This run uses the ASAP7 PDK with modified .lib files. The gates' delay, capacitance and power values were changed, so the results differ from those of the original ASAP7. The other PDK files (.lef, .gds, wire RC) are unchanged.

[config.mk]
export PLATFORM = asap7
export DESIGN_NAME = pipe_stage_reg
export DESIGN_NICKNAME = d
export VERILOG_FILES = /design/src/rtl/pipe_pkg.sv /design/src/rtl/pipe_skid_buf.sv /design/src/rtl/pipe_stage_reg.sv
export SDC_FILE = /design/constraint.sdc
export NUM_CORES = 1
export LEC_CHECK = 0
export BUFFER_PORTS_ARGS = -buffer_cell BUFx2_ASAP7_75t_R
export CORE_ASPECT_RATIO = 0.75
export CORE_MARGIN = 1.5
export CORE_UTILIZATION = 45
export CORNER = WC
export CTS_CLUSTER_DIAMETER = 10
export DETAILED_ROUTE_END_ITERATION = 16
export HOLD_SLACK_MARGIN = 12.0
export PLACE_DENSITY = 0.83
export SLEW_MARGIN = 25
export SYNTH_ARGS = -nofsm -noshare
export SYNTH_HDL_FRONTEND = slang
export SYNTH_HIERARCHICAL = 1
export SYNTH_MINIMUM_KEEP_SIZE = 0
export SYNTH_SLANG_ARGS = --single-unit
export WC_NLDM_LIB_FILES = /design/modified/asap7sc7p5t_AO_RVT_SS_nldm_211120.lib /design/modified/asap7sc7p5t_INVBUF_RVT_SS_nldm_220122.lib /design/modified/asap7sc7p5t_OA_RVT_SS_nldm_211120.lib /design/modified/asap7sc7p5t_SIMPLE_RVT_SS_nldm_211120.lib /design/modified/asap7sc7p5t_SEQ_RVT_SS_nldm_220123.lib
[constraint.sdc]
# times in ps, capacitances in fF
create_clock -name clk -period 410 [get_ports clk]
set_input_delay 41 -clock clk [delete_from_list [all_inputs] [get_ports clk]]
set_output_delay 41 -clock clk [all_outputs]
set_load 2 [all_outputs]
[src/rtl/pipe_pkg.sv]
// Shared definitions for the core's inter-stage pipeline registers.
// Provides the skid FSM state encoding, the default bubble payload and
// the payload widths of each stage boundary (IF/ID, ID/EX, EX/MEM, MEM/WB).
package pipe_pkg;

    // Occupancy of a stage register: nothing held, main entry held,
    // or main entry plus one parked entry in the skid slot.
    typedef enum logic [1:0] {
        PIPE_EMPTY = 2'd0,
        PIPE_BUSY  = 2'd1,
        PIPE_FULL  = 2'd2
    } pipe_state_t;

    // Default payload width and the all-zero word that decodes as a NOP.
    localparam int DEFAULT_DATA_W = 200;
    localparam logic [DEFAULT_DATA_W-1:0] DEFAULT_NOP_PAYLOAD = '0;

    // Packed payload widths carried across each stage boundary.
    localparam int IF_ID_W  = 96;
    localparam int ID_EX_W  = 200;
    localparam int EX_MEM_W = 144;
    localparam int MEM_WB_W = 104;

    // True when a state holds an entry that can be presented downstream.
    function automatic logic state_has_main(input pipe_state_t s);
        return (s == PIPE_BUSY) || (s == PIPE_FULL);
    endfunction

endpackage

[src/rtl/pipe_skid_buf.sv]
// Skid slot and occupancy FSM for pipe_stage_reg when the skid buffer
// (PIPE_SKID_EN) is built in. The main payload register lives in the top
// level; this block tells it when to load and from where, and keeps the
// second (skid) entry so that in_ready no longer depends on out_ready.
module pipe_skid_buf
    import pipe_pkg::*;
#(
    parameter int DATA_W = 200
) (
    input  logic              clk,
    input  logic              rst,
    input  logic              flush,
    input  logic              hold,
    input  logic              in_valid,
    input  logic [DATA_W-1:0] in_data,
    input  logic              out_ready,
    output logic              in_ready,
    output logic              main_valid,
    output logic              main_load,
    output logic              main_from_skid,
    output logic              main_clear,
    output logic [DATA_W-1:0] skid_data
);

    pipe_state_t state;
    logic        skid_valid;
    logic        in_xfer;
    logic        out_xfer;

    // Occupancy flags decode straight from the registered state.
    assign main_valid = state_has_main(state);
    assign skid_valid = (state == PIPE_FULL);

    // Upstream may push whenever the skid slot is free; the stall, flush
    // and reset gates keep anything from being accepted in those cycles.
    assign in_ready = ~skid_valid & ~hold & ~flush & ~rst;
    assign in_xfer  = in_valid & in_ready;
    assign out_xfer = main_valid & ~hold & out_ready;

    // Steer the main register: fresh load, refill from skid, or empty out.
    always_comb begin
        main_load      = 1'b0;
        main_from_skid = 1'b0;
        main_clear     = 1'b0;
        case (state)
            PIPE_EMPTY: begin
                if (in_xfer) begin
                    main_load = 1'b1;
                end
            end
            PIPE_BUSY: begin
                if (in_xfer && out_xfer) begin
                    main_load = 1'b1;
                end else if (out_xfer) begin
                    main_clear = 1'b1;
                end
            end
            PIPE_FULL: begin
                if (out_xfer) begin
                    main_load      = 1'b1;
                    main_from_skid = 1'b1;
                end
            end
            default: begin
                main_clear = 1'b1;
            end
        endcase
    end

    // Occupancy FSM and skid slot; flush drops both entries like reset.
    always_ff @(posedge clk) begin
        if (rst || flush) begin
            state     <= PIPE_EMPTY;
            skid_data <= '0;
        end else begin
            case (state)
                PIPE_EMPTY: begin
                    if (in_xfer) begin
                        state <= PIPE_BUSY;
                    end
                end
                PIPE_BUSY: begin
                    if (in_xfer && !out_xfer) begin
                        state     <= PIPE_FULL;
                        skid_data <= in_data;
                    end else if (out_xfer && !in_xfer) begin
                        state <= PIPE_EMPTY;
                    end
                end
                PIPE_FULL: begin
                    if (out_xfer) begin
                        state <= PIPE_BUSY;
                    end
                end
                default: begin
                    state <= PIPE_EMPTY;
                end
            endcase
        end
    end

endmodule

[src/rtl/pipe_stage_reg.sv]
// Generic inter-stage pipeline register with valid/ready handshake,
// hold (stall), flush (bubble insert) and a saturating stall counter.
// Build option: define PIPE_SKID_EN to add a 2-entry skid buffer that
// registers in_ready; otherwise a single register with a combinational
// out_ready -> in_ready through-path is built.
module pipe_stage_reg
    import pipe_pkg::*;
#(
    parameter int                DATA_W      = 200,
    parameter logic [DATA_W-1:0] NOP_PAYLOAD = {DATA_W{1'b0}},
    parameter int                CNT_W       = 16
) (
    input  logic              clk,
    input  logic              rst,
    input  logic              flush,
    input  logic              hold,
    input  logic              in_valid,
    output logic              in_ready,
    input  logic [DATA_W-1:0] in_data,
    output logic              out_valid,
    input  logic              out_ready,
    output logic [DATA_W-1:0] out_data,
    output logic [CNT_W-1:0]  stall_cnt
);

    logic              valid_q;
    logic [DATA_W-1:0] data_q;
    logic [CNT_W-1:0]  cnt_q;
    logic              stalled;

    // A held stage shows a bubble downstream but keeps its payload visible.
    assign out_valid = valid_q & ~hold;
    assign out_data  = data_q;
    assign stall_cnt = cnt_q;

`ifdef PIPE_SKID_EN

    logic              main_load;
    logic              main_from_skid;
    logic              main_clear;
    logic [DATA_W-1:0] skid_data;

    pipe_skid_buf #(
        .DATA_W(DATA_W)
    ) u_skid (
        .clk           (clk),
        .rst           (rst),
        .flush         (flush),
        .hold          (hold),
        .in_valid      (in_valid),
        .in_data       (in_data),
        .out_ready     (out_ready),
        .in_ready      (in_ready),
        .main_valid    (valid_q),
        .main_load     (main_load),
        .main_from_skid(main_from_skid),
        .main_clear    (main_clear),
        .skid_data     (skid_data)
    );

    // Main payload register, loaded from upstream or from the skid slot
    // and returned to the bubble payload whenever the stage empties.
    always_ff @(posedge clk) begin
        if (rst || flush) begin
            data_q <= NOP_PAYLOAD;
        end else if (main_load) begin
            data_q <= main_from_skid ? skid_data : in_data;
        end else if (main_clear) begin
            data_q <= NOP_PAYLOAD;
        end
    end

`else

    logic in_xfer;
    logic out_xfer;

    // Single entry: room exists when empty or when the entry leaves now.
    assign in_ready = ~rst & ~flush & ~hold & (~valid_q | out_ready);
    assign in_xfer  = in_valid & in_ready;
    assign out_xfer = out_valid & out_ready;

    // Single-entry register; a concurrent push and pop replace the entry.
    always_ff @(posedge clk) begin
        if (rst || flush) begin
            valid_q <= 1'b0;
            data_q  <= NOP_PAYLOAD;
        end else if (in_xfer) begin
            valid_q <= 1'b1;
            data_q  <= in_data;
        end else if (out_xfer) begin
            valid_q <= 1'b0;
            data_q  <= NOP_PAYLOAD;
        end
    end

`endif

    // A cycle counts as stalled when a held entry is refused downstream
    // or the hazard unit freezes the stage.
    assign stalled = (valid_q & ~out_ready) | hold;

    // Saturating stall counter; only reset clears it, flush leaves it.
    always_ff @(posedge clk) begin
        if (rst) begin
            cnt_q <= '0;
        end else if (stalled && (cnt_q != {CNT_W{1'b1}})) begin
            cnt_q <= cnt_q + CNT_W'(1);
        end
    end

endmodule
[asap7_excerpts/config.mk]
# From asap7/config.mk (excerpt)
# The design's config.mk overrides what is set with ?=.
export DONT_USE_CELLS          = *x1p*_ASAP7* *xp*_ASAP7*
export DONT_USE_CELLS          += SDF* ICG*
export PLACE_DENSITY ?= 0.60
export MIN_ROUTING_LAYER       ?= M2
export MIN_CLK_ROUTING_LAYER   ?= M4
export MAX_ROUTING_LAYER       ?= M7
[asap7_excerpts/tech.lef]
# From asap7/lef/asap7_tech_1x_201209.lef (excerpt)
LAYER M1
  TYPE ROUTING ;
  DIRECTION VERTICAL ;
  PITCH 0.036 ;
  WIDTH 0.018 ;
END M1
LAYER M2
  TYPE ROUTING ;
  DIRECTION HORIZONTAL ;
  WIDTH 0.018 ;
  PITCH 0.045 0.036 ;
END M2
LAYER M3
  TYPE ROUTING ;
  DIRECTION VERTICAL ;
  PITCH 0.036 ;
  WIDTH 0.018 ;
END M3
LAYER M4
  TYPE ROUTING ;
  DIRECTION HORIZONTAL ;
  PITCH 0.048 ;
  WIDTH 0.024 ;
END M4
LAYER M5
  TYPE ROUTING ;
  DIRECTION VERTICAL ;
  PITCH 0.048 ;
  WIDTH 0.024 ;
END M5
LAYER M6
  TYPE ROUTING ;
  DIRECTION HORIZONTAL ;
  PITCH 0.064 ;
  WIDTH 0.032 ;
END M6
LAYER M7
  TYPE ROUTING ;
  DIRECTION VERTICAL ;
  PITCH 0.064 ;
  WIDTH 0.032 ;
  TYPE ROUTING ;
  DIRECTION VERTICAL ;
END M7
# From asap7/lef/asap7sc7p5t_28_R_1x_220121a.lef (excerpt)
SITE asap7sc7p5t
  CLASS CORE ;
  SIZE 0.054 BY 0.270 ;
END asap7sc7p5t
[asap7_excerpts/setRC.tcl]
# From asap7/setRC.tcl (excerpt)
# kohm/um and fF/um, for estimates until the routed wires are extracted.
set_layer_rc -layer M2 -resistance 4.62311E-02 -capacitance 1.84542E-01
set_layer_rc -layer M3 -resistance 3.63251E-02 -capacitance 1.53955E-01
set_layer_rc -layer M4 -resistance 2.03083E-02 -capacitance 1.89434E-01
set_layer_rc -layer M5 -resistance 1.93005E-02 -capacitance 1.71593E-01
set_layer_rc -layer M6 -resistance 1.18619E-02 -capacitance 1.76146E-01
set_layer_rc -layer M7 -resistance 1.25311E-02 -capacitance 1.47030E-01
set_wire_rc -signal -resistance 3.23151E-02 -capacitance 1.73323E-01
set_wire_rc -clock -resistance 5.13971E-02 -capacitance 1.44549E-01
[asap7_excerpts/modified/cells.lib]
/* modified .lib (not the original values) */
/* Excerpt of the modified library that the flow read. Cells: for some kinds of gate, the type with
   the most instances after synthesis (run 1). It also covers part of the worst setup path after
   layout (run 1). Delay tables are given for some arcs of that path, cut to the rows and columns
   near its slews and loads. Of an arc's conditions, only those that set its delay on the path are
   kept. Further tables are examples, with their first few index points only. Units and nominal
   conditions, the same in each file, are given once. Other cells, attributes and tables are
   omitted. */
/* /design/modified/asap7sc7p5t_AO_RVT_SS_nldm_211120.lib (modified) */
library (asap7sc7p5t_AO_RVT_SS_nldm_211120) {
  delay_model : table_lookup;
  capacitive_load_unit (1,ff);
  leakage_power_unit : "1pW";
  time_unit : "1ps";
  voltage_unit : "1V";
  input_threshold_pct_fall : 50;
  input_threshold_pct_rise : 50;
  nom_voltage : 0.63;
  output_threshold_pct_fall : 50;
  output_threshold_pct_rise : 50;
  slew_lower_threshold_pct_fall : 10;
  slew_lower_threshold_pct_rise : 10;
  slew_upper_threshold_pct_fall : 90;
  slew_upper_threshold_pct_rise : 90;
  lu_table_template (delay_template_7x7_x1) {
    variable_1 : input_net_transition;
    variable_2 : total_output_net_capacitance;
  }
  power_lut_template (power_template_7x7_x1) {
    variable_1 : input_transition_time;
    variable_2 : total_output_net_capacitance;
  }
  cell (AO22x1_ASAP7_75t_R) {
    area : 0.13122;
    leakage_power () {
      value : 770.161;
    }
    pin (Y) {
      direction : output;
      function : "(A1 * A2) + (B1 * B2)";
      timing () {
        related_pin : "A2";
        timing_sense : positive_unate;
        timing_type : combinational;
        when : "(A1 * !B1 * B2)";
        cell_rise (delay_template_7x7_x1) {
          index_1 ("160, 320");
          index_2 ("0.72, 1.44");
          values ( \
            "54.3593, 59.3101", \
            "70.3421, 75.837" \
          );
        }
      }
      internal_power () {
        related_pin : "B2";
        when : "(!A1 * !A2 * B1)";
        rise_power (power_template_7x7_x1) {
          index_1 ("5, 10");
          index_2 ("0.72, 1.44");
          values ( \
            "0.047906, 0.0496931", \
            "0.0470012, 0.0486788" \
          );
        }
      }
    }
    pin (A1) {
      direction : input;
      capacitance : 0.302251;
    }
    pin (A2) {
      direction : input;
      capacitance : 0.331191;
    }
    pin (B1) {
      direction : input;
      capacitance : 0.321735;
    }
    pin (B2) {
      direction : input;
      capacitance : 0.343981;
    }
  }
}
/* /design/modified/asap7sc7p5t_INVBUF_RVT_SS_nldm_220122.lib (modified) */
library (asap7sc7p5t_INVBUF_RVT_SS_nldm_211120) {
  lu_table_template (delay_template_7x7_x1) {
    variable_1 : input_net_transition;
    variable_2 : total_output_net_capacitance;
  }
  cell (BUFx24_ASAP7_75t_R) {
    area : 0.4374;
    pin (Y) {
      direction : output;
      function : "A";
      timing () {
        related_pin : "A";
        timing_sense : positive_unate;
        timing_type : combinational;
        cell_rise (delay_template_7x7_x1) {
          index_1 ("20, 40, 80");
          index_2 ("46.08, 92.16, 184.32");
          values ( \
            "29.3112, 38.1943, 55.1965", \
            "33.8585, 42.7277, 59.7214", \
            "41.6255, 50.5179, 67.509" \
          );
        }
      }
    }
    pin (A) {
      direction : input;
      capacitance : 2.66649;
    }
  }
  cell (BUFx2_ASAP7_75t_R) {
    area : 0.0729;
    leakage_power () {
      value : 1471;
    }
    pin (Y) {
      direction : output;
      function : "A";
    }
    pin (A) {
      direction : input;
      capacitance : 0.61793;
    }
  }
  cell (INVx1_ASAP7_75t_R) {
    area : 0.04374;
    leakage_power () {
      value : 452.581;
    }
    pin (Y) {
      direction : output;
      function : "!A";
      timing () {
        related_pin : "A";
        timing_sense : negative_unate;
        timing_type : combinational;
        cell_rise (delay_template_7x7_x1) {
          index_1 ("5, 10");
          index_2 ("0.72, 1.44");
          values ( \
            "6.55778, 9.65138", \
            "7.72563, 10.8406" \
          );
        }
      }
    }
    pin (A) {
      direction : input;
      capacitance : 0.758183;
    }
  }
}
/* /design/modified/asap7sc7p5t_OA_RVT_SS_nldm_211120.lib (modified) */
library (asap7sc7p5t_OA_RVT_SS_nldm_211120) {
  lu_table_template (delay_template_7x7_x1) {
    variable_1 : input_net_transition;
    variable_2 : total_output_net_capacitance;
  }
  cell (OA21x2_ASAP7_75t_R) {
    area : 0.10206;
    leakage_power () {
      value : 1722.02;
    }
    pin (Y) {
      direction : output;
      function : "(A1 * B) + (A2 * B)";
      timing () {
        related_pin : "A1";
        timing_sense : positive_unate;
        timing_type : combinational;
        cell_rise (delay_template_7x7_x1) {
          index_1 ("5, 10, 20");
          index_2 ("1.44, 2.88, 5.76");
          values ( \
            "29.5934, 35.2795, 45.2041", \
            "31.0938, 36.7878, 46.7156", \
            "34.4771, 40.1439, 50.0793" \
          );
        }
      }
    }
    pin (A1) {
      direction : input;
      capacitance : 0.456574;
    }
    pin (A2) {
      direction : input;
      capacitance : 0.483202;
    }
    pin (B) {
      direction : input;
      capacitance : 0.473131;
    }
  }
}
/* /design/modified/asap7sc7p5t_SIMPLE_RVT_SS_nldm_211120.lib (modified) */
library (asap7sc7p5t_SIMPLE_RVT_SS_nldm_211120) {
  lu_table_template (delay_template_7x7_x1) {
    variable_1 : input_net_transition;
    variable_2 : total_output_net_capacitance;
  }
  power_lut_template (power_template_7x7_x1) {
    variable_1 : input_transition_time;
    variable_2 : total_output_net_capacitance;
  }
  cell (AND2x2_ASAP7_75t_R) {
    area : 0.08748;
    pin (Y) {
      direction : output;
      function : "(A * B)";
      timing () {
        related_pin : "B";
        timing_sense : positive_unate;
        timing_type : combinational;
        cell_rise (delay_template_7x7_x1) {
          index_1 ("10, 20, 40");
          index_2 ("1.44, 2.88");
          values ( \
            "28.4565, 33.9113", \
            "31.5479, 36.9877", \
            "37.5883, 43.006" \
          );
        }
      }
    }
    pin (A) {
      direction : input;
      capacitance : 0.411696;
    }
    pin (B) {
      direction : input;
      capacitance : 0.451157;
    }
  }
  cell (AND2x4_ASAP7_75t_R) {
    area : 0.1458;
    leakage_power () {
      value : 2664.98;
    }
    pin (Y) {
      direction : output;
      function : "(A * B)";
      internal_power () {
        related_pin : "B";
        rise_power (power_template_7x7_x1) {
          index_1 ("5, 10");
          index_2 ("2.88, 5.76");
          values ( \
            "0.235671, 0.2458", \
            "0.232229, 0.242035" \
          );
        }
      }
    }
    pin (A) {
      direction : input;
      capacitance : 0.876588;
    }
    pin (B) {
      direction : input;
      capacitance : 0.841683;
    }
  }
  cell (NAND2x1_ASAP7_75t_R) {
    area : 0.08748;
    leakage_power () {
      value : 785.323;
    }
    pin (Y) {
      direction : output;
      function : "(!A) + (!B)";
      timing () {
        related_pin : "A";
        timing_sense : negative_unate;
        timing_type : combinational;
        cell_rise (delay_template_7x7_x1) {
          index_1 ("5, 10, 20");
          index_2 ("0.72, 1.44");
          values ( \
            "15.0962, 19.883", \
            "16.7544, 21.5823", \
            "20.3222, 25.1208" \
          );
        }
      }
    }
    pin (A) {
      direction : input;
      capacitance : 0.82316;
    }
    pin (B) {
      direction : input;
      capacitance : 0.822755;
    }
  }
  cell (NOR2x1_ASAP7_75t_R) {
    area : 0.08748;
    leakage_power () {
      value : 933.246;
    }
    pin (Y) {
      direction : output;
      function : "(!A * !B)";
      timing () {
        related_pin : "A";
        timing_sense : negative_unate;
        timing_type : combinational;
        cell_rise (delay_template_7x7_x1) {
          index_1 ("5, 10");
          index_2 ("0.72, 1.44");
          values ( \
            "13.6658, 18.2229", \
            "15.2653, 19.8562" \
          );
        }
      }
    }
    pin (A) {
      direction : input;
      capacitance : 1.10004;
    }
    pin (B) {
      direction : input;
      capacitance : 1.11812;
    }
  }
  cell (OR2x2_ASAP7_75t_R) {
    area : 0.08748;
    pin (Y) {
      direction : output;
      function : "(A) + (B)";
      timing () {
        related_pin : "A";
        timing_sense : positive_unate;
        timing_type : combinational;
        cell_rise (delay_template_7x7_x1) {
          index_1 ("40, 80, 160");
          index_2 ("2.88, 5.76");
          values ( \
            "26.3041, 32.056", \
            "33.0327, 38.8255", \
            "42.6634, 48.4874" \
          );
        }
      }
    }
    pin (A) {
      direction : input;
      capacitance : 0.624405;
    }
    pin (B) {
      direction : input;
      capacitance : 0.642604;
    }
  }
  cell (OR4x1_ASAP7_75t_R) {
    area : 0.10206;
    leakage_power () {
      value : 661.088;
    }
    pin (Y) {
      direction : output;
      function : "(A) + (B) + (C) + (D)";
    }
    pin (A) {
      direction : input;
      capacitance : 0.731264;
    }
    pin (B) {
      direction : input;
      capacitance : 0.673042;
    }
    pin (C) {
      direction : input;
      capacitance : 0.667726;
    }
    pin (D) {
      direction : input;
      capacitance : 0.692929;
    }
  }
  cell (XNOR2x2_ASAP7_75t_R) {
    area : 0.16038;
    leakage_power () {
      value : 2722.37;
    }
    pin (Y) {
      direction : output;
      function : "(A * B) + (!A * !B)";
      timing () {
        related_pin : "A";
        timing_sense : positive_unate;
        timing_type : combinational;
        when : "B";
        cell_rise (delay_template_7x7_x1) {
          index_1 ("5, 10, 20");
          index_2 ("1.44, 2.88");
          values ( \
            "26.103, 30.9203", \
            "27.1863, 32.0053", \
            "29.3214, 34.1315" \
          );
        }
      }
    }
    pin (A) {
      direction : input;
      capacitance : 0.857081;
    }
    pin (B) {
      direction : input;
      capacitance : 0.815851;
    }
  }
}
/* /design/modified/asap7sc7p5t_SEQ_RVT_SS_nldm_220123.lib (modified) */
library (asap7sc7p5t_SEQ_RVT_SS_nldm_220123) {
  lu_table_template (delay_template_7x7) {
    variable_1 : input_net_transition;
    variable_2 : total_output_net_capacitance;
  }
  power_lut_template (passive_power_template_7x1) {
    variable_1 : input_transition_time;
  }
  cell (DFFHQNx1_ASAP7_75t_R) {
    area : 0.2916;
    leakage_power () {
      value : 1542.64;
    }
    pin (QN) {
      direction : output;
      function : "IQN";
      timing () {
        related_pin : "CLK";
        timing_sense : non_unate;
        timing_type : rising_edge;
        cell_rise (delay_template_7x7) {
          index_1 ("5, 10, 20, 40");
          index_2 ("1.44, 2.88, 5.76");
          values ( \
            "62.7585, 73.0184, 90.3296", \
            "64.2359, 74.5007, 91.8088", \
            "67.2497, 77.5106, 94.8256", \
            "72.8242, 83.0849, 100.397" \
          );
        }
      }
    }
    pin (CLK) {
      direction : input;
      capacitance : 0.513634;
      internal_power () {
        when : "(!D * !QN)";
        fall_power (passive_power_template_7x1) {
          index_1 ("5, 10");
          values ( \
            "0.270781, 0.269519" \
          );
        }
      }
    }
    pin (D) {
      direction : input;
      capacitance : 0.603435;
    }
    ff (IQN,IQNN) {
      clocked_on : "CLK";
      next_state : "!D";
    }
  }
}
# results with the modified .lib
After elaboration in Yosys (flattened, before gate mapping) --
Cells that the tools add are included.
Word-level totals: input bits 206, register bits after elaboration 217, logic and storage cells 26, output and inout port bits 218
Operators by class: reductions and logical operators 3, $add $sub $neg 1, equality and inequality tests 1, mux-type cells 4, bitwise operators 14
Operator list (count):
- $mux W200 | 2
- $add A16 B1 Y16 const B | 1
- $ne A16 B16 Y1 const B | 1
- $and A1 B1 Y1 | 7
- $not A1 Y1 | 5
- $mux W1 | 2
- $or A1 B1 Y1 | 2
- $reduce_bool A2 Y1 | 1
- $logic_and A1 B1 Y1 | 1
- $logic_or A1 B1 Y1 | 1

Longest topological paths before layout --
Gate-level depths: netlist (run 1).
depth in word-level cells 6, gate-level depth with buffers 8

Worst setup path before layout (run 1) --
Ideal clock, no wire load.
path type reg-to-reg, from register cnt_q[3] (netlist: stall_cnt[3]), to register cnt_q[13] (netlist: stall_cnt[13]), buffers on the path 0, path slack 105.4 ps, setup time 23.0 ps, period minus slack after synthesis 304.6 ps, required time 387.0 ps, arrival time 281.7 ps, stages on the path, launching flop included 6, cells stage by stage DFFHQNx1 OR4x1 OR4x1 AND5x1 XNOR2x2 AND2x2
On the way: longest elaborated chain between the ends 2, elaborated cells on any way between the ends 3, those cells by class add/sub (1); eq/ne (1); reduce/logical (1)
RTL lines:
- start, declared | line pipe_stage_reg.sv:28 | logic [CNT_W-1:0] cnt_q;
- start signal, assigned | line pipe_stage_reg.sv:108 | cnt_q <= cnt_q + CNT_W'(1);
- branches (longest 2 deep; another with $add A16 B1 Y16)
Parallel ways; which one is timed is not known. A chain may end at the register's enable or synchronous reset.

Worst setup path in the final report (run 1) --
from register valid_q, to register data_q[52] (netlist: out_data[52])
On the way: longest elaborated chain between the ends 5, elaborated cells on any way between the ends 8, those cells by class mux (1); bitwise (6); reduce/logical (1)
RTL lines:
- start, declared | line pipe_stage_reg.sv:26 | logic valid_q;
- start signal, assigned | line pipe_stage_reg.sv:86 | valid_q <= 1'b0;
- start signal, assigned | line pipe_stage_reg.sv:89 | valid_q <= 1'b1;
- start signal, assigned | line pipe_stage_reg.sv:92 | valid_q <= 1'b0;
- $not A1 Y1 | line pipe_stage_reg.sv:79 | assign in_ready = ~rst & ~flush & ~hold & (~valid_q | out_ready);
- $or A1 B1 Y1 | line pipe_stage_reg.sv:79
- $and A1 B1 Y1 | line pipe_stage_reg.sv:79
- $and A1 B1 Y1 | line pipe_stage_reg.sv:80 | assign in_xfer = in_valid & in_ready;
- $mux W200 or $reduce_bool A2 Y1 (tied branches)
- end signal, assigned | line pipe_stage_reg.sv:90 | data_q <= in_data;
- end, declared | line pipe_stage_reg.sv:27 | logic [DATA_W-1:0] data_q;
Parallel ways exist; a longest one is shown, timed or not.

Cells and area after synthesis (run 1), for the excerpt's cell types --
Cells by type:
- INVx1 | count 219, total area 9.579 sq um
- DFFHQNx1 | count 217, total area 63.277 sq um
- AO22x1 | count 200, total area 26.244 sq um
- AND2x4 | count 110, total area 16.038 sq um
- AND2x2 | count 98, total area 8.573 sq um
- BUFx2 | count 48, total area 3.499 sq um
- NOR2x1 | count 8, total area 0.700 sq um
- OR4x1 | count 7, total area 0.714 sq um
- XNOR2x2 | count 6, total area 0.962 sq um
- OA21x2 | count 4, total area 0.408 sq um
- NAND2x1 | count 4, total area 0.350 sq um
- OR2x2 | count 2, total area 0.175 sq um
- other types (15) | count 51, total area 5.365 sq um
- total | count 974, total area 135.886 sq um

Worst setup path after layout (run 1), arc by arc --
With extracted wires. A load is pins plus wire; the timer also models wire resistance, so a delay can differ from the table's value at that load.
Launch: path type reg-to-reg, clock arrival at the launching flip-flop 81.7 ps
Arc by arc:
- DFFHQNx1 | pins CLK->QN, edge in and out rise->rise, wire delay to the input 0.0 ps, input transition 15.3 ps, load 3.04 fF, cell delay 76.9 ps, output arrival 158.7 ps
- OR2x2 | pins A->Y, edge in and out rise->rise, wire delay to the input 0.2 ps, input transition 50.6 ps, load 3.57 fF, cell delay 29.3 ps, output arrival 188.2 ps
- AND4x2 | pins D->Y, edge in and out rise->rise, wire delay to the input 0.4 ps, input transition 19.6 ps, load 3.97 fF, cell delay 64.3 ps, output arrival 252.9 ps
- BUFx24 | pins A->Y, edge in and out rise->rise, wire delay to the input 0.3 ps, input transition 43.4 ps, load 100.59 fF, cell delay 30.4 ps, output arrival 283.7 ps
- AO22x1 | pins A2->Y, edge in and out rise->rise, wire delay to the input 83.7 ps, input transition 262.4 ps, load 0.99 fF, cell delay 66.6 ps, output arrival 434.0 ps
- AND2x2 | pins B->Y, edge in and out rise->rise, wire delay to the input 0.1 ps, input transition 24.6 ps, load 1.09 fF, cell delay 31.6 ps, output arrival 465.7 ps
At the end point: arrival time 465.8 ps, required time 471.6 ps, path slack 5.8 ps

# results with the modified .lib
==> results of run 1 <==
cell usage after synthesis, types with 3 or more instances:
cell type  instances  area share, %
AND2x2            98            6.3
BUFx3             18            1.2
BUFx2             48            2.6
AO21x1             4           0.26
AND3x1             7           0.45
AOI21x1            5           0.43
INVx1            219            7.0
AND2x4           110             12
AO22x1           200             19
OR4x1              7           0.53
NAND2x1            4           0.26
OA21x2             4           0.30
NOR2x1             8           0.52
NOR3x1             3           0.35
DFFHQNx1         217             47
XNOR2x2            6           0.71
worst max path at each step:
stage / cells after the start / end / start / slack [ps]
after global routing: 5 / out_data[90] / valid_q / 26
after global placement: 6 / out_data[73] / valid_q / 86
after CTS: 6 / out_data[35] / valid_q / 72
after floorplan: 5 / stall_cnt[13] / stall_cnt[3] / 105
final: 5 / out_data[52] / valid_q / 6
after detailed placement: 6 / out_data[35] / valid_q / 79
power groups by stage:
stage | logic (mW) | registers, mW | clock network [mW]
2_1_floorplan | 0.0352 | 0.313 | 0
3_3_place_gp | 0.0568 | 0.313 | 0
3_5_place_dp | 0.0575 | 0.313 | 0
4_1_cts | 0.0794 | 0.305 | 0.320
5_1_grt | 0.0864 | 0.305 | 0.336
6_report | 0.0824 | 0.305 | 0.316
cells in the final DEF (no fill, tap or decap):
cell type,synthesis,routed
AND2x2,98,98
AND2x4,110,110
AND3x1,7,7
AND4x1,1,1
AND4x2,1,1
AND5x1,2,2
AO21x1,4,4
AO22x1,200,200
AOI211x1,2,2
AOI21x1,5,5
BUFx10,0,1
BUFx2,48,635
BUFx24,0,3
BUFx4,0,3
BUFx5,0,1
BUFx6f,2,1
BUFx8,0,28
DFFHQNx1,217,217
INVx1,219,219
INVx2,0,6
NAND2x1,4,4
NOR2x1,8,8
NOR2x2,1,1
NOR3x1,3,3
OA211x2,1,1
OA21x2,4,4
OAI21x1,1,1
OR2x2,2,2
OR3x1,2,2
OR4x1,7,7
XNOR2x2,6,6
tightest hold or removal path: cells and delay by family:
| family | cells | cell delay (ps) |
|---|---|---|
| buf+inv | 2 | 29 |
| compound gates | 1 | 24 |
| simple gates | 1 | 24 |
logic make-up after synthesis:
family	share of synthesized area [%]
XOR/XNOR	0.708
flip-flops	46.6
AO/OA/AOI/OAI	20.7
buffers and inverters	11.1
AND/OR/NAND/NOR	20.9
layer usage:
metal | global-route usage (%) | part of all wire, %
M6 | 0 | 0
M7 | 0 | 0
M4 | 5.12 | 13
M5 | 5.35 | 9.6
M2 | 21.3 | 32
M3 | 21.8 | 45
sequential cells by signal, indices dropped and copies added (netlist names):
signal     flops
valid_q        1
out_data     200
stall_cnt     16
final cells by class:
class,instances,area (µm²)
clock buffer,36,5.57
clock inverter,6,0.350
fill,1175,110
inverter,219,9.58
multi-input combinational,469,57.5
sequential,217,63.3
tap,110,3.21
timing repair buffer,636,47.7
==> impl_metrics.json, run 1 <==
{
  "pwr-share-clk_pct": 44.9,
  "final_cell_count_no_fill": 1693,
  "start_util_pct": 45.7,
  "cts_max_path_buffers": 3,
  "portBuffers": 423,
  "drv_cap": 0,
  "fin_ws_ps": 5.81,
  "grt_max_degree": 203,
  "avgSynthCellArea_um2": 0.140,
  "critPathKind": "flop to flop",
  "finalNetCount": 1773,
  "cp_slowest_cell": "DFFHQNx1",
  "syn_to_final_growth_pct": 37.8,
  "wl_per_cell_um": 2.33,
  "m2_length_um": 1260,
  "firstDrtPassIters": 4,
  "worstReg2RegStart": "valid_q",
  "syn_nets": 1180,
  "core.rowCount": 55,
  "grt_overflow": 0,
  "power_leakage_nw": 1810,
  "r2r_setup_slack_ps": 6,
  "cp.arrival_ps": 466,
  "synth_top_flop_cell": "DFFHQNx1",
  "drt-initial-drc-count": 218,
  "endpoint_kind": "flop",
  "wl_m3_um": 1780,
  "cts_hold_buffers": 207,
  "diodes": 0,
  "dieHeight_um": 18.0,
  "synth_warnings": 32,
  "status": "finished, final reports clean",
  "async_flop_share_pct": 0,
  "finalHoldViolCount": 0,
  "dp_cells": 1442,
  "grt_pass1_vias": 10998,
  "reg2regPathDepth": 5,
  "routed_via_density": 6.72,
  "design_area_um2": 187,
  "clock-sinks": 217,
  "fin_crit_sh_pct": 98.6,
  "wl_m4_um": 532,
  "die_area_um2": 416,
  "hold_end": "out_data[190]",
  "grt_pass1_wl_um": 5870,
  "path_cells": "OR2x2 -> AND4x2 -> BUFx24 -> AO22x1 -> AND2x2",
  "vdd_drop_max_uv": 1730,
  "max_freq_mhz": 2470,
  "track_usage_pct": 10.9,
  "post-cts-setup-buffer-count": 0,
  "totalPowerFinal_mw": 0.704,
  "swShare_pct": 33.2,
  "ant_nets": 0,
  "intPower_mw": 0.469,
  "synth_area_um2": 136,
  "grt_setup_unrepaired": "no",
  "required_ps": 472,
  "ys_seq_area_share_pct": 46.6,
  "synthDistinctLibCells": 27,
  "io-pin-count": 424,
  "fin_crit_ps": 404,
  "worst_clock_skew_ps": 6.08,
  "p_comb_share_pct": 11.7,
  "fin_hold_ws_ps": 19.0,
  "hp-class": "input pin to flop",
  "startpoint_type": "flop",
  "synth_cells": 974,
  "crit_buf_inv": 1,
  "crit_fanout": 201,
  "route.vias.total": 11370,
  "crit_family": "simple AND/OR/NAND/NOR gates",
  "insertion_delay_ps": 82,
  "seq_power_share_pct": 43.4,
  "setup_violations": 0,
  "placed_cell_area_um2": 165,
  "post-place-ws_ps": 78.8,
  "cts-resized-gates": 0,
  "critPathMaxStageDelay_ps": 77,
  "htree_levels": 1,
  "drive_gt1_share_pct": 56.9,
  "pwr_density_cell_nw_per_um2": 3760,
  "maxSlewViolCount": 0,
  "ys_seq_elements": 217,
  "gp_congestion": 0.566,
  "die_w_um": 23.1,
  "final_util_pct": 62.9,
  "hpwlAfterDp_um": 2550,
  "rr_endpoint": "out_data[52]",
  "path_clk_slew_ps": 16,
  "max-slew-margin-rel_pct": 16.1,
  "hp-start": "in_data[190]",
  "coreArea_um2": 298,
  "worstMarginPinSlew_ps": 268,
  "hold_depth": 4,
  "cts_tree": "built",
  "routed_wl_um": 3950,
  "setup-tns-final_ps": 0,
  "drc": 0,
  "cts-root-buf": "BUFx4",
  "numCtsBuffers": 24,
  "switchingPower_mw": 0.233
}
No activity file was read; power rests on OpenSTA's default activity.
==> run 2, diff against run 1 <==
--- a/config.mk
+++ b/config.mk
@@ -6,14 +6,16 @@
 export NUM_CORES = 1
 export LEC_CHECK = 0
 export BUFFER_PORTS_ARGS = -buffer_cell BUFx2_ASAP7_75t_R
+export CELL_PAD_IN_SITES_DETAIL_PLACEMENT = 1
+export CELL_PAD_IN_SITES_GLOBAL_PLACEMENT = 1
 export CORE_ASPECT_RATIO = 0.75
 export CORE_MARGIN = 1.5
-export CORE_UTILIZATION = 45
+export CORE_UTILIZATION = 38
 export CORNER = WC
 export CTS_CLUSTER_DIAMETER = 10
 export DETAILED_ROUTE_END_ITERATION = 16
 export HOLD_SLACK_MARGIN = 12.0
-export PLACE_DENSITY = 0.83
+export PLACE_DENSITY = 0.89
 export SLEW_MARGIN = 25
 export SYNTH_ARGS = -nofsm -noshare
 export SYNTH_HDL_FRONTEND = slang
# results with the modified .lib
==> run 2 against run 1 <==
Against the previous run:
- final area down 8.2%
- first-iteration DRC count unchanged
- routed wire length down 5.6%
- worst hold slack worse by 4.3 ps
- clock skew up 0.95 ps
- via count down 13%
- clock power down 2%
- global-route usage down 2.0 points
- non-clock buffer count down 204
- sequential share of layout area up 3.0 points
- worst setup slack better by 26 ps
- count of clock-buffer cells in the layout down 19
- critical path type unchanged
- critical endpoint is now out_data[73]
==> impl_metrics.json, run 2 (synthesis results as in run 1) <==
{
  "drt-initial-drc-count": 218,
  "critPathKind": "flop to flop",
  "routed_via_density": 6.72,
  "grt_pass1_vias": 9784,
  "grt_max_degree": 203,
  "pwr_density_cell_nw_per_um2": 3910,
  "track_usage_pct": 8.87,
  "core.rowCount": 60,
  "gp_congestion": 0.557,
  "max_freq_mhz": 2640,
  "coreArea_um2": 353,
  "firstDrtPassIters": 3,
  "status": "finished, final reports clean",
  "routed_wl_um": 3730,
  "drv_cap": 0,
  "cp.arrival_ps": 437,
  "fin_crit_ps": 379,
  "largest_register_ffs": 200,
  "fin_crit_sh_pct": 92.3,
  "cts-root-buf": "BUFx8",
  "diodes": 0,
  "post-cts-setup-buffer-count": 0,
  "dieHeight_um": 19.4,
  "hp-class": "input pin to flop",
  "ant_nets": 0,
  "cts_max_path_buffers": 3,
  "die_w_um": 24.8,
  "worst_clock_skew_ps": 7.03,
  "post-place-ws_ps": 76.4,
  "syn_to_final_growth_pct": 26.5,
  "finalNetCount": 1558,
  "endpoint_kind": "flop",
  "htree_levels": 1,
  "grt_setup_unrepaired": "no",
  "grt_overflow": 0,
  "crit_fanout": 108,
  "required_ps": 468,
  "maxSlewViolCount": 0,
  "clock-sinks": 217,
  "die_area_um2": 481,
  "totalPowerFinal_mw": 0.673,
  "start_util_pct": 38.4,
  "worstMarginPinSlew_ps": 206,
  "startpoint_type": "flop",
  "finalHoldViolCount": 0,
  "portBuffers": 423,
  "cts-resized-gates": 0,
  "grt_pass1_wl_um": 5440,
  "drc": 0,
  "drive_gt1_share_pct": 49.8,
  "fillers": 2317,
  "vdd_drop_max_uv": 3500,
  "max-slew-margin-rel_pct": 35.8,
  "final_cell_mix": "427 x BUFx2, 219 x INVx1, 217 x DFFHQNx1",
  "wl_per_cell_um": 2.52,
  "fin_ws_ps": 31.4,
  "cts_tree": "built",
  "insertion_delay_ps": 68,
  "final_common_cell": "BUFx2",
  "path_clk_slew_ps": 17,
  "io-pin-count": 424,
  "setup-tns-final_ps": 0,
  "numCtsBuffers": 13,
  "power_leakage_nw": 1650,
  "setup_violations": 0,
  "hpwlAfterDp_um": 2820,
  "r2r_setup_slack_ps": 31,
  "route.vias.total": 9936
}
-- run 2: cell types whose count changed in the layout (fill, tap and decap cells not counted) --
cell          delta
CKINVDCx5p33     +1
CKINVDCx8        +1
INVx2            -5
BUFx16f         +10
BUFx8           -23
BUFx12f          +1
INVx3            +1
BUFx2          -208
BUFx4            -3
-- run 2: final timing paths --
path                startpoint            to  cells past startpoint
hold / removal             rst  stall_cnt[0]                      3
setup / recovery       valid_q  out_data[73]                      6
setup reg to reg       valid_q  out_data[73]                      6
hold reg to reg   stall_cnt[7]  stall_cnt[7]                      1
-- run 2: final cells by class --
type / instances / area (µm²) / area share [%]
Sequential cell: 217 / 63.3 / 36.8
Clock buffer: 17 / 4.42 / 2.57
Tap cell: 120 / 3.50 / 2.04
Inverter: 219 / 9.58 / 5.57
Clock inverter: 4 / 0.773 / 0.449
Timing Repair Buffer: 432 / 32.8 / 19.1
Multi-Input combinational cell: 469 / 57.5 / 33.5
-- run 2: metrics by stage --
stage / utilization (%) / cell area (µm²) / std cells / hold slack (ps)
after floorplan: - / 136 / 974 / 54.8
after global placement: 46.9 / 166 / 1452 / 67.5
after detailed placement: 46.9 / 166 / 1452 / 68.2
after CTS: 48.4 / 171 / 1476 / 12.9
after global routing: 48.6 / 172 / 1478 / 13.2
final: 48.6 / 172 / 1478 / 14.7
-- run 2: worst max-delay path, cell delays in order, from the launching register on --
cell,delay (ps)
DFFHQNx1,77
OR2x2,29
AND4x2,63
AOI21x1,22
BUFx6f,24
AO22x1,65
AND2x4,28
-- run 2: where the power goes --
part | internal [mW] | leakage, nW | switching [mW]
Clock | 0.114 | 77.3 | 0.195
Sequential | 0.302 | 268 | 0.00214
Combinational | 0.0259 | 1300 | 0.0323
-- run 2: what timing repair did --
item	CTS	global route
hold buffers	3	0
setup endpoints to repair	0	0
endpoints found under the hold margin	5	0
-- run 2: layer usage --
| metal | up-vias | track usage [%] | wire length (µm) |
|---|---|---|---|
| M1 | 3850 | - | - |
| M2 | 5113 | 16.4 | 1210 |
| M3 | 634 | 16.6 | 1560 |
| M4 | 335 | 5.11 | 454 |
| M5 | 2 | 5.94 | 504 |
| M6 | 2 | 0 | 0 |
| M7 | - | 0 | 0 |
==> run 3, diff against run 2 <==
--- a/config.mk
+++ b/config.mk
@@ -5,17 +5,18 @@
 export SDC_FILE = /design/constraint.sdc
 export NUM_CORES = 1
 export LEC_CHECK = 0
+export ABC_AREA = 1
 export BUFFER_PORTS_ARGS = -buffer_cell BUFx2_ASAP7_75t_R
 export CELL_PAD_IN_SITES_DETAIL_PLACEMENT = 1
 export CELL_PAD_IN_SITES_GLOBAL_PLACEMENT = 1
 export CORE_ASPECT_RATIO = 0.75
 export CORE_MARGIN = 1.5
-export CORE_UTILIZATION = 38
+export CORE_UTILIZATION = 40
 export CORNER = WC
 export CTS_CLUSTER_DIAMETER = 10
 export DETAILED_ROUTE_END_ITERATION = 16
 export HOLD_SLACK_MARGIN = 12.0
-export PLACE_DENSITY = 0.89
+export PLACE_DENSITY = 0.91
 export SLEW_MARGIN = 25
 export SYNTH_ARGS = -nofsm -noshare
 export SYNTH_HDL_FRONTEND = slang
# results with the modified .lib
==> run 3 against run 2 <==
Against the previous run:
- final cell count is 37% higher
- critical path depth is 2 higher
- combinational power is 95% higher
- sequential power hardly changed
- non-clock buffer count is 287 higher
- worst hold slack worse by 1.2 ps
- final area is 23% higher
- sequential share of layout area is 6.9 points lower
- clock power is 2% lower
- sequential cell count stayed put
- die area is 9.9% higher
- synthesized area is 17% higher
- largest cell class is now multi-input combinational cells
==> impl_metrics.json, run 3 <==
{
  "dieHeight_um": 20.3,
  "routed.top_layer": "M5",
  "syn_nets": 1440,
  "drv_cap": 0,
  "finalNetCount": 2104,
  "endpoint_kind": "flop",
  "synth-simple-area-share_pct": 28.9,
  "clock-sinks": 217,
  "route.vias.total": 13013,
  "required_ps": 450,
  "cts-resized-gates": 0,
  "diodes": 0,
  "worstMarginPinSlew_ps": 318,
  "synth_area_um2": 160,
  "routed_wl_um": 5290,
  "die_area_um2": 529,
  "synth_xor_area_share_pct": 0.402,
  "m2_length_um": 1520,
  "fin_ws_ps": 41.0,
  "fin_crit_ps": 369,
  "cts-root-buf": "BUFx8",
  "fillers": 2850,
  "io-pin-count": 424,
  "hp-class": "input pin to flop",
  "drive_gt1_share_pct": 45.9,
  "path_clk_slew_ps": 21,
  "synth_compound_area_share_pct": 17.6,
  "design_area_um2": 211,
  "placed_cell_area_um2": 186,
  "worstReg2RegStart": "valid_q",
  "max-slew-margin-rel_pct": 0.632,
  "drt-initial-drc-count": 136,
  "synthDistinctLibCells": 24,
  "switchingPower_mw": 0.270,
  "intPower_mw": 0.454,
  "largest_register_ffs": 200,
  "cts_tree": "built",
  "synth_cells": 1234,
  "cts_max_path_buffers": 3,
  "routed_via_density": 6.41,
  "hp-start": "in_data[146]",
  "post-place-ws_ps": 65.9,
  "vdd_drop_max_uv": 2360,
  "synth_comb_area_leader": "simple AND/OR/NAND/NOR gates",
  "insertion_delay_ps": 67,
  "synth-adder-area-share_pct": 0,
  "track_usage_pct": 11.7,
  "status": "finished, final reports clean",
  "setup_violations": 0,
  "ant_nets": 0,
  "hpwlAfterDp_um": 3290,
  "drc": 0,
  "yosys.area.top_type": "DFFHQNx1",
  "seq_power_share_pct": 42.1,
  "finalHoldViolCount": 0,
  "cp.arrival_ps": 409,
  "totalPowerFinal_mw": 0.725,
  "worst_clock_skew_ps": 6.37,
  "synth_top_area_share_pct": 39.7,
  "max_freq_mhz": 2710,
  "power_leakage_nw": 1800,
  "gp_congestion": 0.555,
  "wl_m3_um": 2850,
  "wl_per_cell_um": 2.61,
  "synth_warnings": 32,
  "cp-startpoint": "valid_q",
  "pwr_density_cell_nw_per_um2": 3430,
  "ys_seq_elements": 217,
  "crit_fanout": 60,
  "post-cts-setup-buffer-count": 0,
  "grt_max_degree": 201,
  "grt_overflow": 0,
  "grt_pass1_vias": 13324,
  "synth_most_common_cell": "NAND2x1",
  "maxSlewViolCount": 0,
  "synth_top_flop_cell": "DFFHQNx1",
  "numCtsBuffers": 13,
  "fin_crit_sh_pct": 90.0,
  "swShare_pct": 37.2,
  "htree_levels": 1,
  "yosys-top-cells-area": "DFFHQNx1 40%, NAND2x1 17%, AOI21x1 17%, NAND2x2 9.2%, INVx1 6.6%",
  "coreArea_um2": 391,
  "grt_pass1_wl_um": 7730,
  "async_flop_share_pct": 0,
  "ys_seq_area_share_pct": 39.7,
  "die_w_um": 26.1,
  "portBuffers": 423,
  "final_common_cell": "BUFx2",
  "startpoint_type": "flop",
  "pwr-share-clk_pct": 41.9,
  "p_comb_share_pct": 16.0,
  "critPathKind": "flop to flop",
  "setup-tns-final_ps": 0,
  "final_util_pct": 54.0,
  "avgSynthCellArea_um2": 0.129,
  "final_cell_mix": "706 x BUFx2, 304 x NAND2x1, 242 x INVx1",
  "syn_to_final_growth_pct": 32.5,
  "synthTopCellsByCount": "304 x NAND2x1, 242 x INVx1, 227 x AOI21x1, 217 x DFFHQNx1, 101 x NAND2x2",
  "core.rowCount": 63,
  "grt_setup_unrepaired": "no",
  "firstDrtPassIters": 4,
  "start_util_pct": 40.8,
  "wl_m4_um": 463
}
run 3: cell types whose count changed after synthesis, moves of 16 or more:
cell	delta
AND2x2	-98
AND2x4	-109
AO22x1	-200
AOI21x1	+222
BUFx12f	+21
BUFx2	-23
BUFx3	-16
INVx1	+23
NAND2x1	+300
NAND2x2	+101
OR2x2	+22
run 3: layout make-up:
type	count	area, µm²	share of cell area, %
clock buffers	17	4.32	2.04
flip-flops and latches	217	63.3	29.9
multi-input cells	703	74.9	35.4
inverters	244	10.8	5.12
repair buffers	719	54.2	25.6
clock inverters	3	0.233	0.110
well taps	126	3.67	1.74
run 3: per-layer routing:
layer | track usage, % | up-vias
M1 | - | 4981
M2 | 19.6 | 6878
M3 | 27.6 | 775
M4 | 4.37 | 379
M5 | 4.90 | 0
M6 | 0 | 0
M7 | 0 | -
run 3: cells by family (layout without fill, tap and decap cells):
family / Yosys count / after routing
flops: 217 / 217
xor+xnor: 4 / 4
buf+inv: 314 / 983
compound gates: 240 / 240
simple gates: 459 / 459
run 3: final timing paths:
kind | cells past startpoint | slack, ps | to
worst max-delay path | 8 | 41 | out_data[73]
worst min-delay path | 4 | 13 | out_data[146]
worst max register to register | 8 | 41 | out_data[73]
worst min register to register | 1 | 79 | stall_cnt[4]
run 3: worst max-delay path, cell delays in order, from the launching register on:
cell,delay (ps)
DFFHQNx1,75
INVx2,13
AOI21x1,15
AND2x4,31
AOI22x1,24
BUFx6f,26
BUFx10,28
NAND2x1,41
AOI21x1,21
run 3: power groups by stage:
stage / Sequential (mW) / Clock, mW / Combinational, mW
floorplan: 0.313 / 0 / 0.0530
finish: 0.306 / 0.304 / 0.116
detailed placement: 0.313 / 0 / 0.0835
global route: 0.306 / 0.318 / 0.121
CTS: 0.306 / 0.308 / 0.110
global placement: 0.313 / 0 / 0.0827
run 3: through the flow:
step | std cells | hold WS [ps]
global placement | 1735 | 68.9
detailed placement | 1735 | 69.6
finish | 2029 | 13.4
CTS | 2017 | 12.0
floorplan | 1234 | 50.2
global route | 2029 | 12.1
run 3: what timing repair did:
action | 4_1_cts | 5_1_grt
hold endpoints to repair | 200 | 10
endpoints found under the setup margin | 0 | 0
hold buffers | 262 | 10
